`config.mk`:
```
export PLATFORM = ihp-sg13g2
export DESIGN_NAME = ras_ckpt_stack
export DESIGN_NICKNAME = d
export VERILOG_FILES = /design/src/rtl/ras_pkg.sv /design/src/rtl/ras_ckpt_file.sv /design/src/rtl/ras_ckpt_stack.sv
export SDC_FILE = /design/constraint.sdc
export NUM_CORES = 1
export LEC_CHECK = 0
export ABC_AREA = 1
export BUFFER_PORTS_ARGS = -buffer_cell sg13g2_buf_2
export CAP_MARGIN = 20
export CORE_UTILIZATION = 36
export DETAILED_ROUTE_END_ITERATION = 10
export PLACE_DENSITY = 0.58
export SYNTH_ARGS = -nofsm -noshare
export SYNTH_HDL_FRONTEND = slang
export SYNTH_SLANG_ARGS = --single-unit
```
`constraint.sdc`:
```
create_clock -name clk -period 11.1 [get_ports clk]
set_clock_uncertainty 0.2 [all_clocks]
set_input_delay 1.11 -clock clk [delete_from_list [all_inputs] [get_ports clk]]
set_output_delay 1.11 -clock clk [all_outputs]
set_load 0.005 [all_outputs]
```
`src/rtl/ras_pkg.sv`:
```
// Shared defaults and checkpoint layout for the return-address stack.
package ras_pkg;

  localparam int RAS_ADDR_W = 17;
  localparam int RAS_DEPTH  = 16;
  localparam int RAS_CKPT_N = 4;
  localparam int RAS_PTR_W  = $clog2(RAS_DEPTH);
  localparam int RAS_CKPT_W = $clog2(RAS_CKPT_N);

  // Snapshot of the stack taken for mispredict recovery, at default sizes.
  // Only the top entry's value is kept; deeper entries are never repaired.
  typedef struct packed {
    logic [RAS_PTR_W-1:0]  ptr;
    logic [RAS_PTR_W:0]    count;
    logic [RAS_ADDR_W-1:0] top;
  } ras_ckpt_t;

endpackage

```
`src/rtl/ras_ckpt_file.sv`:
```
// Small checkpoint register file: one write port, one combinational read port.
module ras_ckpt_file
  import ras_pkg::*;
#(
  parameter int W      = $bits(ras_ckpt_t),
  parameter int CKPT_N = RAS_CKPT_N,
  parameter int CKPT_W = $clog2(CKPT_N)
) (
  input  logic              clk,
  input  logic              rst,
  input  logic              i_we,
  input  logic [CKPT_W-1:0] i_wr_id,
  input  logic [W-1:0]      i_wr_data,
  input  logic [CKPT_W-1:0] i_rd_id,
  output logic [W-1:0]      o_rd_data
);

  logic [W-1:0] r_slot [CKPT_N];

  // Slots clear on reset and take a new snapshot only when enabled.
  always_ff @(posedge clk or posedge rst) begin
    if (rst) begin
      for (int i = 0; i < CKPT_N; i++) begin
        r_slot[i] <= '0;
      end
    end else if (i_we) begin
      r_slot[i_wr_id] <= i_wr_data;
    end
  end

  assign o_rd_data = r_slot[i_rd_id];

endmodule

```
`src/rtl/ras_ckpt_stack.sv`:
```
// Return-address stack with same-cycle push+pop, overflow/underflow pulses
// and checkpoint/restore so the instruction queue can roll back after a
// branch mispredict.
module ras_ckpt_stack
  import ras_pkg::*;
#(
  parameter int ADDR_W = RAS_ADDR_W,
  parameter int DEPTH  = RAS_DEPTH,
  parameter int PTR_W  = $clog2(DEPTH),
  parameter int CKPT_N = RAS_CKPT_N,
  parameter int CKPT_W = $clog2(CKPT_N)
) (
  input  logic              clk,
  input  logic              rst,
  input  logic              hci_rdy,
  input  logic              push_en,
  input  logic              pop_en,
  input  logic [ADDR_W-1:0] push_addr,
  output logic [ADDR_W-1:0] top,
  output logic              top_valid,
  input  logic              ckpt_en,
  input  logic [CKPT_W-1:0] ckpt_id,
  input  logic              restore_en,
  input  logic [CKPT_W-1:0] restore_id,
  output logic              overflow,
  output logic              underflow
);

  typedef struct packed {
    logic [PTR_W-1:0]  ptr;
    logic [PTR_W:0]    count;
    logic [ADDR_W-1:0] top;
  } ckpt_t;

  localparam logic [PTR_W:0] C_FULL = (PTR_W+1)'(DEPTH);

  logic [ADDR_W-1:0] r_mem [DEPTH];
  logic [PTR_W-1:0]  r_ptr;
  logic [PTR_W:0]    r_count;
  logic              r_overflow;
  logic              r_underflow;

  logic              w_push;
  logic              w_pop;
  logic              w_empty;
  logic              w_full;
  logic [PTR_W-1:0]  w_ptr_nxt;
  logic [PTR_W:0]    w_cnt_nxt;
  logic              w_wr_en;
  logic [PTR_W-1:0]  w_wr_idx;
  logic [ADDR_W-1:0] w_wr_data;
  logic              w_ovf_nxt;
  logic              w_unf_nxt;
  logic              w_ckpt_we;
  ckpt_t             w_ckpt_wr;
  ckpt_t             w_ckpt_rd;

  // A restore overrides every other request in the same cycle.
  assign w_push    = push_en && !restore_en;
  assign w_pop     = pop_en && !restore_en;
  assign w_empty   = (r_count == '0);
  assign w_full    = (r_count == C_FULL);
  assign w_ckpt_we = hci_rdy && ckpt_en && !restore_en;

  // Next pointer/count, the single memory write and the flag values.
  always_comb begin
    w_ptr_nxt = r_ptr;
    w_cnt_nxt = r_count;
    w_wr_en   = 1'b0;
    w_wr_idx  = r_ptr;
    w_wr_data = push_addr;
    w_ovf_nxt = 1'b0;
    w_unf_nxt = 1'b0;
    if (restore_en) begin
      w_ptr_nxt = w_ckpt_rd.ptr;
      w_cnt_nxt = w_ckpt_rd.count;
      w_wr_en   = 1'b1;
      w_wr_idx  = w_ckpt_rd.ptr;
      w_wr_data = w_ckpt_rd.top;
    end else if (w_push && w_pop) begin
      w_wr_en = 1'b1;
      if (w_empty) begin
        w_cnt_nxt = (PTR_W+1)'(1);
      end
    end else if (w_push) begin
      w_ptr_nxt = r_ptr + 1'b1;
      w_wr_en   = 1'b1;
      w_wr_idx  = r_ptr + 1'b1;
      w_ovf_nxt = w_full;
      if (!w_full) begin
        w_cnt_nxt = r_count + 1'b1;
      end
    end else if (w_pop) begin
      if (w_empty) begin
        w_unf_nxt = 1'b1;
      end else begin
        w_ptr_nxt = r_ptr - 1'b1;
        w_cnt_nxt = r_count - 1'b1;
      end
    end
  end

  // Snapshot of the post-update state; without a push the memory is not
  // written this cycle, so reading it at the next pointer is already current.
  always_comb begin
    w_ckpt_wr.ptr   = w_ptr_nxt;
    w_ckpt_wr.count = w_cnt_nxt;
    w_ckpt_wr.top   = w_push ? push_addr : r_mem[w_ptr_nxt];
  end

  // Stack state advances only while the pipeline is enabled.
  always_ff @(posedge clk or posedge rst) begin
    if (rst) begin
      r_ptr       <= '0;
      r_count     <= '0;
      r_overflow  <= 1'b0;
      r_underflow <= 1'b0;
      for (int i = 0; i < DEPTH; i++) begin
        r_mem[i] <= '0;
      end
    end else if (hci_rdy) begin
      r_ptr       <= w_ptr_nxt;
      r_count     <= w_cnt_nxt;
      r_overflow  <= w_ovf_nxt;
      r_underflow <= w_unf_nxt;
      if (w_wr_en) begin
        r_mem[w_wr_idx] <= w_wr_data;
      end
    end
  end

  ras_ckpt_file #(
    .W      ($bits(ckpt_t)),
    .CKPT_N (CKPT_N),
    .CKPT_W (CKPT_W)
  ) u_ckpt_file (
    .clk       (clk),
    .rst       (rst),
    .i_we      (w_ckpt_we),
    .i_wr_id   (ckpt_id),
    .i_wr_data (w_ckpt_wr),
    .i_rd_id   (restore_id),
    .o_rd_data (w_ckpt_rd)
  );

  assign top       = w_empty ? '0 : r_mem[r_ptr];
  assign top_valid = !w_empty;
  assign overflow  = r_overflow;
  assign underflow = r_underflow;

endmodule

```
Word-level counts from Yosys, hierarchy flattened
Index checks and enable logic that the tools add are counted.

Bitwise operators: 5. $lt $le $gt $ge: 7. Mux-type cells: 44. Reductions and logical operators: 11. Eq/ne operators: 1. Add/subtract/negate cells: 4.

Operator list (number): 272-bit bitwise mux (1); 17-bit binary-select mux with 4-bit select (2); 17-bit 2-to-1 mux (8); 104-bit bitwise mux (1); 26-bit 2-to-1 mux (3); 17-bit demux with 4-bit select (1); 26-bit binary-select mux with 2-bit select (1); 26-bit demux with 2-bit select (1); 5-bit 2-to-1 mux (7); 4-bit 2-to-1 mux (8); 5-bit >= comparator, second input constant (3); 4-bit inverter with 5-bit output (3); 1-bit 2-to-1 mux (11); 1-bit logical AND (7); 3-bit >= comparator, second input constant (2); 2-bit inverter with 3-bit output (2); 5-bit by 1-bit adder with 5-bit output, second input constant (1); 5-bit == test, second input constant (1); 5-bit logical NOT (1); 5-bit by 1-bit < comparator with 1-bit output, second input constant (1); 5-bit by 1-bit subtractor with 5-bit output, second input constant (1); 4-bit by 1-bit adder with 4-bit output, second input constant (1); 4-bit by 1-bit subtractor with 4-bit output, second input constant (1); 3-bit by 1-bit < comparator with 1-bit output, second input constant (1); 2 further kinds (3).

Register bits: 387. Input bits: 28. Output and inout bits: 20. Word-level logic and storage cells: 96.

Depth between registers and ports, before layout
Word-level depth: 12. Depth in mapped cells: 22. Depth with buffers taken out: 17.

Modules after synthesis
Synthesis repeated with hierarchy kept, for this count alone.

Cells, all modules: 2977. Area, all modules: 42782.6 um2.

By module, submodules not included: ras_ckpt_stack (cells an instance 2267, area each 32300.8 um2, times used 1, seq. area each 13863.8 um2); ras_ckpt_file (cells an instance 710, area each 10481.8 um2, times used 1, seq. area each 5094.8 um2).

Worst setup path before layout
Ideal clock, no wire load.

Path kind: input -> register. Start point: input restore_en. End point: register u_ckpt_file.r_slot[36] (netlist name). Buffers on the path: 7. Data required time: 10.783 ns. Setup slack: 8.372 ns. Cell stages on the path: 20. Library setup time: 0.117 ns. Data arrival time: 2.411 ns. Cells stage by stage: buf_16 > nor2_2 > buf_8 > nand2_2 > buf_4 > nand3_1 > nand2_2 > nor2_2 > buf_8 > buf_16 > buf_16 > a21oi_2 > o21ai_1 > nand2_2 > nand2_2 > nand3_1 > nand3_1 > buf_4 > nand3_1 > nand2_2.

Longest elaborated chain between the ends: 12.

RTL lines: from (decl) (RTL line ras_ckpt_stack.sv:23) `input logic restore_en,`; 1-bit logical NOT (RTL line ras_ckpt_stack.sv:59, ras_ckpt_stack.sv:60, ras_ckpt_stack.sv:63); 1-bit logical AND (RTL line ras_ckpt_stack.sv:60) `assign w_pop = pop_en && !restore_en;`; 4-bit 2-to-1 mux (RTL line ras_ckpt_stack.sv:93) `end else if (w_pop) begin`; 4-bit 2-to-1 mux (RTL line ras_ckpt_stack.sv:85) `end else if (w_push) begin`; 4-bit 2-to-1 mux (RTL line ras_ckpt_stack.sv:80) `end else if (w_push && w_pop) begin`; 4-bit 2-to-1 mux (RTL line ras_ckpt_stack.sv:74) `if (restore_en) begin`; 4-bit inverter with 5-bit output (implied by the code) (RTL line ras_ckpt_stack.sv:108) `w_ckpt_wr.top = w_push ? push_addr : r_mem[w_ptr_nxt];`; 17-bit binary-select mux with 4-bit select (RTL line ras_ckpt_stack.sv:108); 17-bit 2-to-1 mux (implied by the code) (2 in series) (RTL line ras_ckpt_stack.sv:108); 17-bit 2-to-1 mux (RTL line ras_ckpt_stack.sv:108); 104-bit bitwise mux (RTL line ras_ckpt_file.sv:27) `r_slot[i_wr_id] <= i_wr_data;`; to (signal, indexed assignment) (RTL line ras_ckpt_file.sv:27); to (decl) (RTL line ras_ckpt_file.sv:18) `logic [W-1:0] r_slot [CKPT_N];`.

Parallel ways exist; a longest one is shown, timed or not. The select of a mux whose other input is x is not followed. A chain may end at the register's enable or synchronous reset.

Worst setup path in the final report
Start point: input restore_id[0]. End point: register u_ckpt_file.r_slot[38] (netlist name).

Longest elaborated chain between the ends: 11.

RTL lines: from (decl) (RTL line ras_ckpt_stack.sv:24) `input logic [CKPT_W-1:0] restore_id,`; 2-bit inverter with 3-bit output (implied by the code) (RTL line ras_ckpt_file.sv:31) `assign o_rd_data = r_slot[i_rd_id];`; 26-bit binary-select mux with 2-bit select (RTL line ras_ckpt_file.sv:31); 26-bit 2-to-1 mux (implied by the code) (2 in series) (RTL line ras_ckpt_file.sv:31); 4-bit 2-to-1 mux (RTL line ras_ckpt_stack.sv:74); 4-bit inverter with 5-bit output (implied by the code) (RTL line ras_ckpt_stack.sv:108); 17-bit binary-select mux with 4-bit select (RTL line ras_ckpt_stack.sv:108); 17-bit 2-to-1 mux (implied by the code) (2 in series) (RTL line ras_ckpt_stack.sv:108); 17-bit 2-to-1 mux (RTL line ras_ckpt_stack.sv:108); 104-bit bitwise mux (RTL line ras_ckpt_file.sv:27).

No other way between the ends. The select of a mux whose other input is x is not followed.

==> results by group <==
Clocking
  – Clk pin slew, worst setup/hold paths: around 0.03 ns
  – Setup Buffers After CTS: 0
  – Post-cts gate resize count: 0
  – H-tree lvl count: 3
  – CTS tree: built
  – Clock insertion delay at the later pin of the skew report: roughly 0.3 ns
  – Number of CTS-inserted buffers: 58
  – Clock Tree Buf Depth: 3
  – Post-CTS Hold Buffers: 0
  – Sink Count: 387
  – Clock root buffer: buf_16

Critical path
  – Crit path max-delay family: buffers and inverters
  – CP Max Fanout: 8
  – CP most frequent cell: buf_1
  – Worst path required time: 11.07 ns
  – WS Path Type: input port to flip-flop
  – Buf+Inv Stages, Crit Path: 10
  – Crit end category: flip-flop
  – CP max stage delay: ~0.30 ns
  – Arrival @ worst endpoint: 4.24 ns
  – Cell chain of the critical path: buf_2 -> inv_2 -> buf_1 -> buf_1 -> nand2_1 -> nand3_1 -> o21ai_1 -> nand2_1 -> nand2_2 -> nor2_2 -> buf_1 -> buf_1 -> buf_1 -> buf_1 -> buf_1 -> buf_1 -> o21ai_1 -> nand2_2 -> nand2_1 -> nand3_1 -> nand3_1 -> nand3_1 -> nand2_1
  – CP Launch Type: input port
  – Crit path max-delay cell type: buf_1

Timing
  – TNS Setup: 0 ns
  – Hold Slack: between 0.08 and 0.09 ns
  – Worst-margin pin slew: 0.867 ns
  – Max frequency: roughly 230 MHz
  – Max-fanout violation count: 0
  – Post-route minimum period: 4.27 ns
  – Final setup viols: 0
  – Period utilisation layout: 0.385
  – Worst setup margin: roughly 6.8 ns
  – Final count of hold timing violations: 0
  – Max Slew Vio Count: 0
  – Rel. slew slack: 0.654
  – RSZ-0062 raised after global routing: no

Yosys
  – Synth Instances: approximately 2,600
  – Syn Std Cell Area: 0.0419 mm^2
  – Top cells by area, synth: dfrbpq_1, nand2_1, mux2_1, o21ai_1, nand3_1
  – Cell variety after synth: 31
  – Largest area contributor in the netlist: dfrbpq_1
  – Sequential area share after synthesis: 0.453
  – Yosys top cell area share: 0.453
  – Warnings from Yosys: 1
  – Post-synthesis register bit count: approximately 390
  – Post-synth net total: between 2,000 and 3,000
  – Syn avg cell area: about 16 um^2

Routing
  – Number of vias per cell: 6.99
  – DRT iter0 DRCs: roughly 1,400
  – Total Wirelength: between 100 and 150 mm
  – DRT Pass-1 Iters: 5
  – DR WL/cell: ~37 um
  – Number of routed nets with antenna violations: 0
  – DR vias: 19,640
  – Residual DRC count: 0

Run
  – Max Cap Viol: 0

Global routing
  – Remaining Overflow, GRT: 0
  – Initial antenna violation count: 0
  – First-pass GRT wire length: 152 mm
  – Total Routing Usage GR: 0.0925
  – Largest net degree at the start of global routing: 9
  – Vias in the first global route: ~20,000

Floorplanning
  – DIE WIDTH: ~380 um
  – Tap Count: 0
  – Cell Rows: a little under 90
  – Top Ports: 48
  – DIE AREA: roughly 0.14 mm^2
  – Starting density of the core: 0.365
  – Core area: between 0.1 and 0.15 mm^2
  – Die Ht: approximately 380 um

Run status
  – Outcome: complete, no violations

Power and ir drop
  – P_leak: roughly 4600 nW
  – IR drop worst, VDD: 0.00269 V
  – Final Power: roughly 5.5 mW
  – Power Density: about 130 mW/mm^2

Min path
  – Min-delay worst type: flip-flop to flip-flop

Finish
  – Area Growth Syn to Fin: 4.92%
  – Share of cells above drive strength 1: 0.119
  – Area of the multi-input gates: roughly 0.018 mm^2
  – Number of antenna diodes: 0
  – Layout fillers: between 7,000 and 8,000
  – Register area: ~0.019 mm^2
  – Final nets: 2,831

Place
  – Post-Place Setup Slack: 6.60 ns
  – Gp weighted congestion: 0.491
  – Hpwl dp: between 70 and 80 mm
  – IO buf count: 47
==> layer usage <==
layer | wire length (um) | share of wire | track usage
Metal2 | 48100 | 0.47 | 0.209
Metal3 | 48900 | 0.48 | 0.160
Metal4 | 5600 | 0.054 | 0.00542
Metal5 | 284 | 0.0028 | 0.000648
==> power breakdown <==
part	switching [mW]	internal [mW]
combinational	0.727	0.508
clock	0.444	0.863
sequential	0.288	2.68
==> path summary, 6_finish.rpt <==
kind / start / endpoint / slack (ns) / depth (start not counted)
max: restore_id[0] / u_ckpt_file.r_slot[38] / 6.83 / 23
min: overflow / overflow / 0.09 / 2
max reg2reg: r_count[3] / u_ckpt_file.r_slot[88] / 7.59 / 18
min reg2reg: overflow / overflow / 0.09 / 2
max in group asynchronous: rst / u_ckpt_file.r_slot[21] / 8.05 / 8
min in group asynchronous: rst / r_mem[33] / 1.07 / 2
==> cells in the mapped netlist (all sizes together) <==
| cell type | number |
|---|---|
| a21o | 8 |
| a21oi | 232 |
| nor3 | 6 |
| and2 | 9 |
| o21ai | 240 |
| dfrbpq | 387 |
| nand4 | 44 |
| inv | 162 |
| nor2b | 11 |
| nor2 | 85 |
| mux2 | 209 |
| xnor2 | 2 |
| nor4 | 4 |
| nand3 | 218 |
| buf | 258 |
| a221oi | 1 |
| nand2b | 4 |
| nand2 | 656 |
| a22oi | 79 |
==> cell usage in the layout (no fill, tap or decap) <==
cell	synthesis	final
a21oi_2	105	105
inv_4	4	4
nor4_1	4	4
dfrbpq_1	387	387
nand2_2	87	87
buf_2	48	47
nand2b_1	4	4
nand4_1	44	44
inv_2	9	9
nor2_1	72	72
and2_1	9	9
a21o_1	8	8
nor2b_2	2	2
nor2b_1	9	9
nor3_1	5	5
o21ai_1	240	240
a221oi_1	1	1
inv_1	148	148
nand2_1	569	569
buf_1	90	339
nand3_1	218	218
inv_8	1	1
a22oi_1	79	79
mux2_1	209	209
xnor2_1	2	2
a21oi_1	127	127
buf_16	20	66
nor2_2	13	13
nor3_2	1	1
==> registers in the layout, indices dropped and copies added, names as in the netlist <==
signal,flops
r_mem,272
u_ckpt_file.r_slot,104
r_count,5
r_ptr,4
overflow,1
underflow,1
==> tightest hold or removal path, stage by stage, from the launching register on <==
cell and delay, ns:
dfrbpq_1 0.17, inv_1 0.03, o21ai_1 0.05
==> through the flow <==
step / cell area [um^2] / utilization / std cells
global placement: 41000 / 0.357 / 2743
global route: 44000 / 0.383 / 2809
floorplan: 41900 / - / 2615
finish: 44000 / 0.383 / 2809
CTS: 44000 / 0.383 / 2809
detailed placement: 41000 / 0.357 / 2743
==> logic make-up after synthesis <==
kind of cell,count (synthesis),share of synthesized area
AOI/OAI and AO/OA,560,0.139
DFF,387,0.453
muxes,209,0.0905
and+or+nand+nor,1037,0.204
xor gates and xnor gates,2,0.000693
buffers and inverters,420,0.113
==> area by class of cell <==
type                            count  area share
Clock buffer                       66      0.0681
Inverter                          162      0.0212
Multi-Input combinational cell   1808       0.414
Sequential cell                   387       0.431
Timing Repair Buffer              386      0.0657
(Power assumes the default switching activity.)
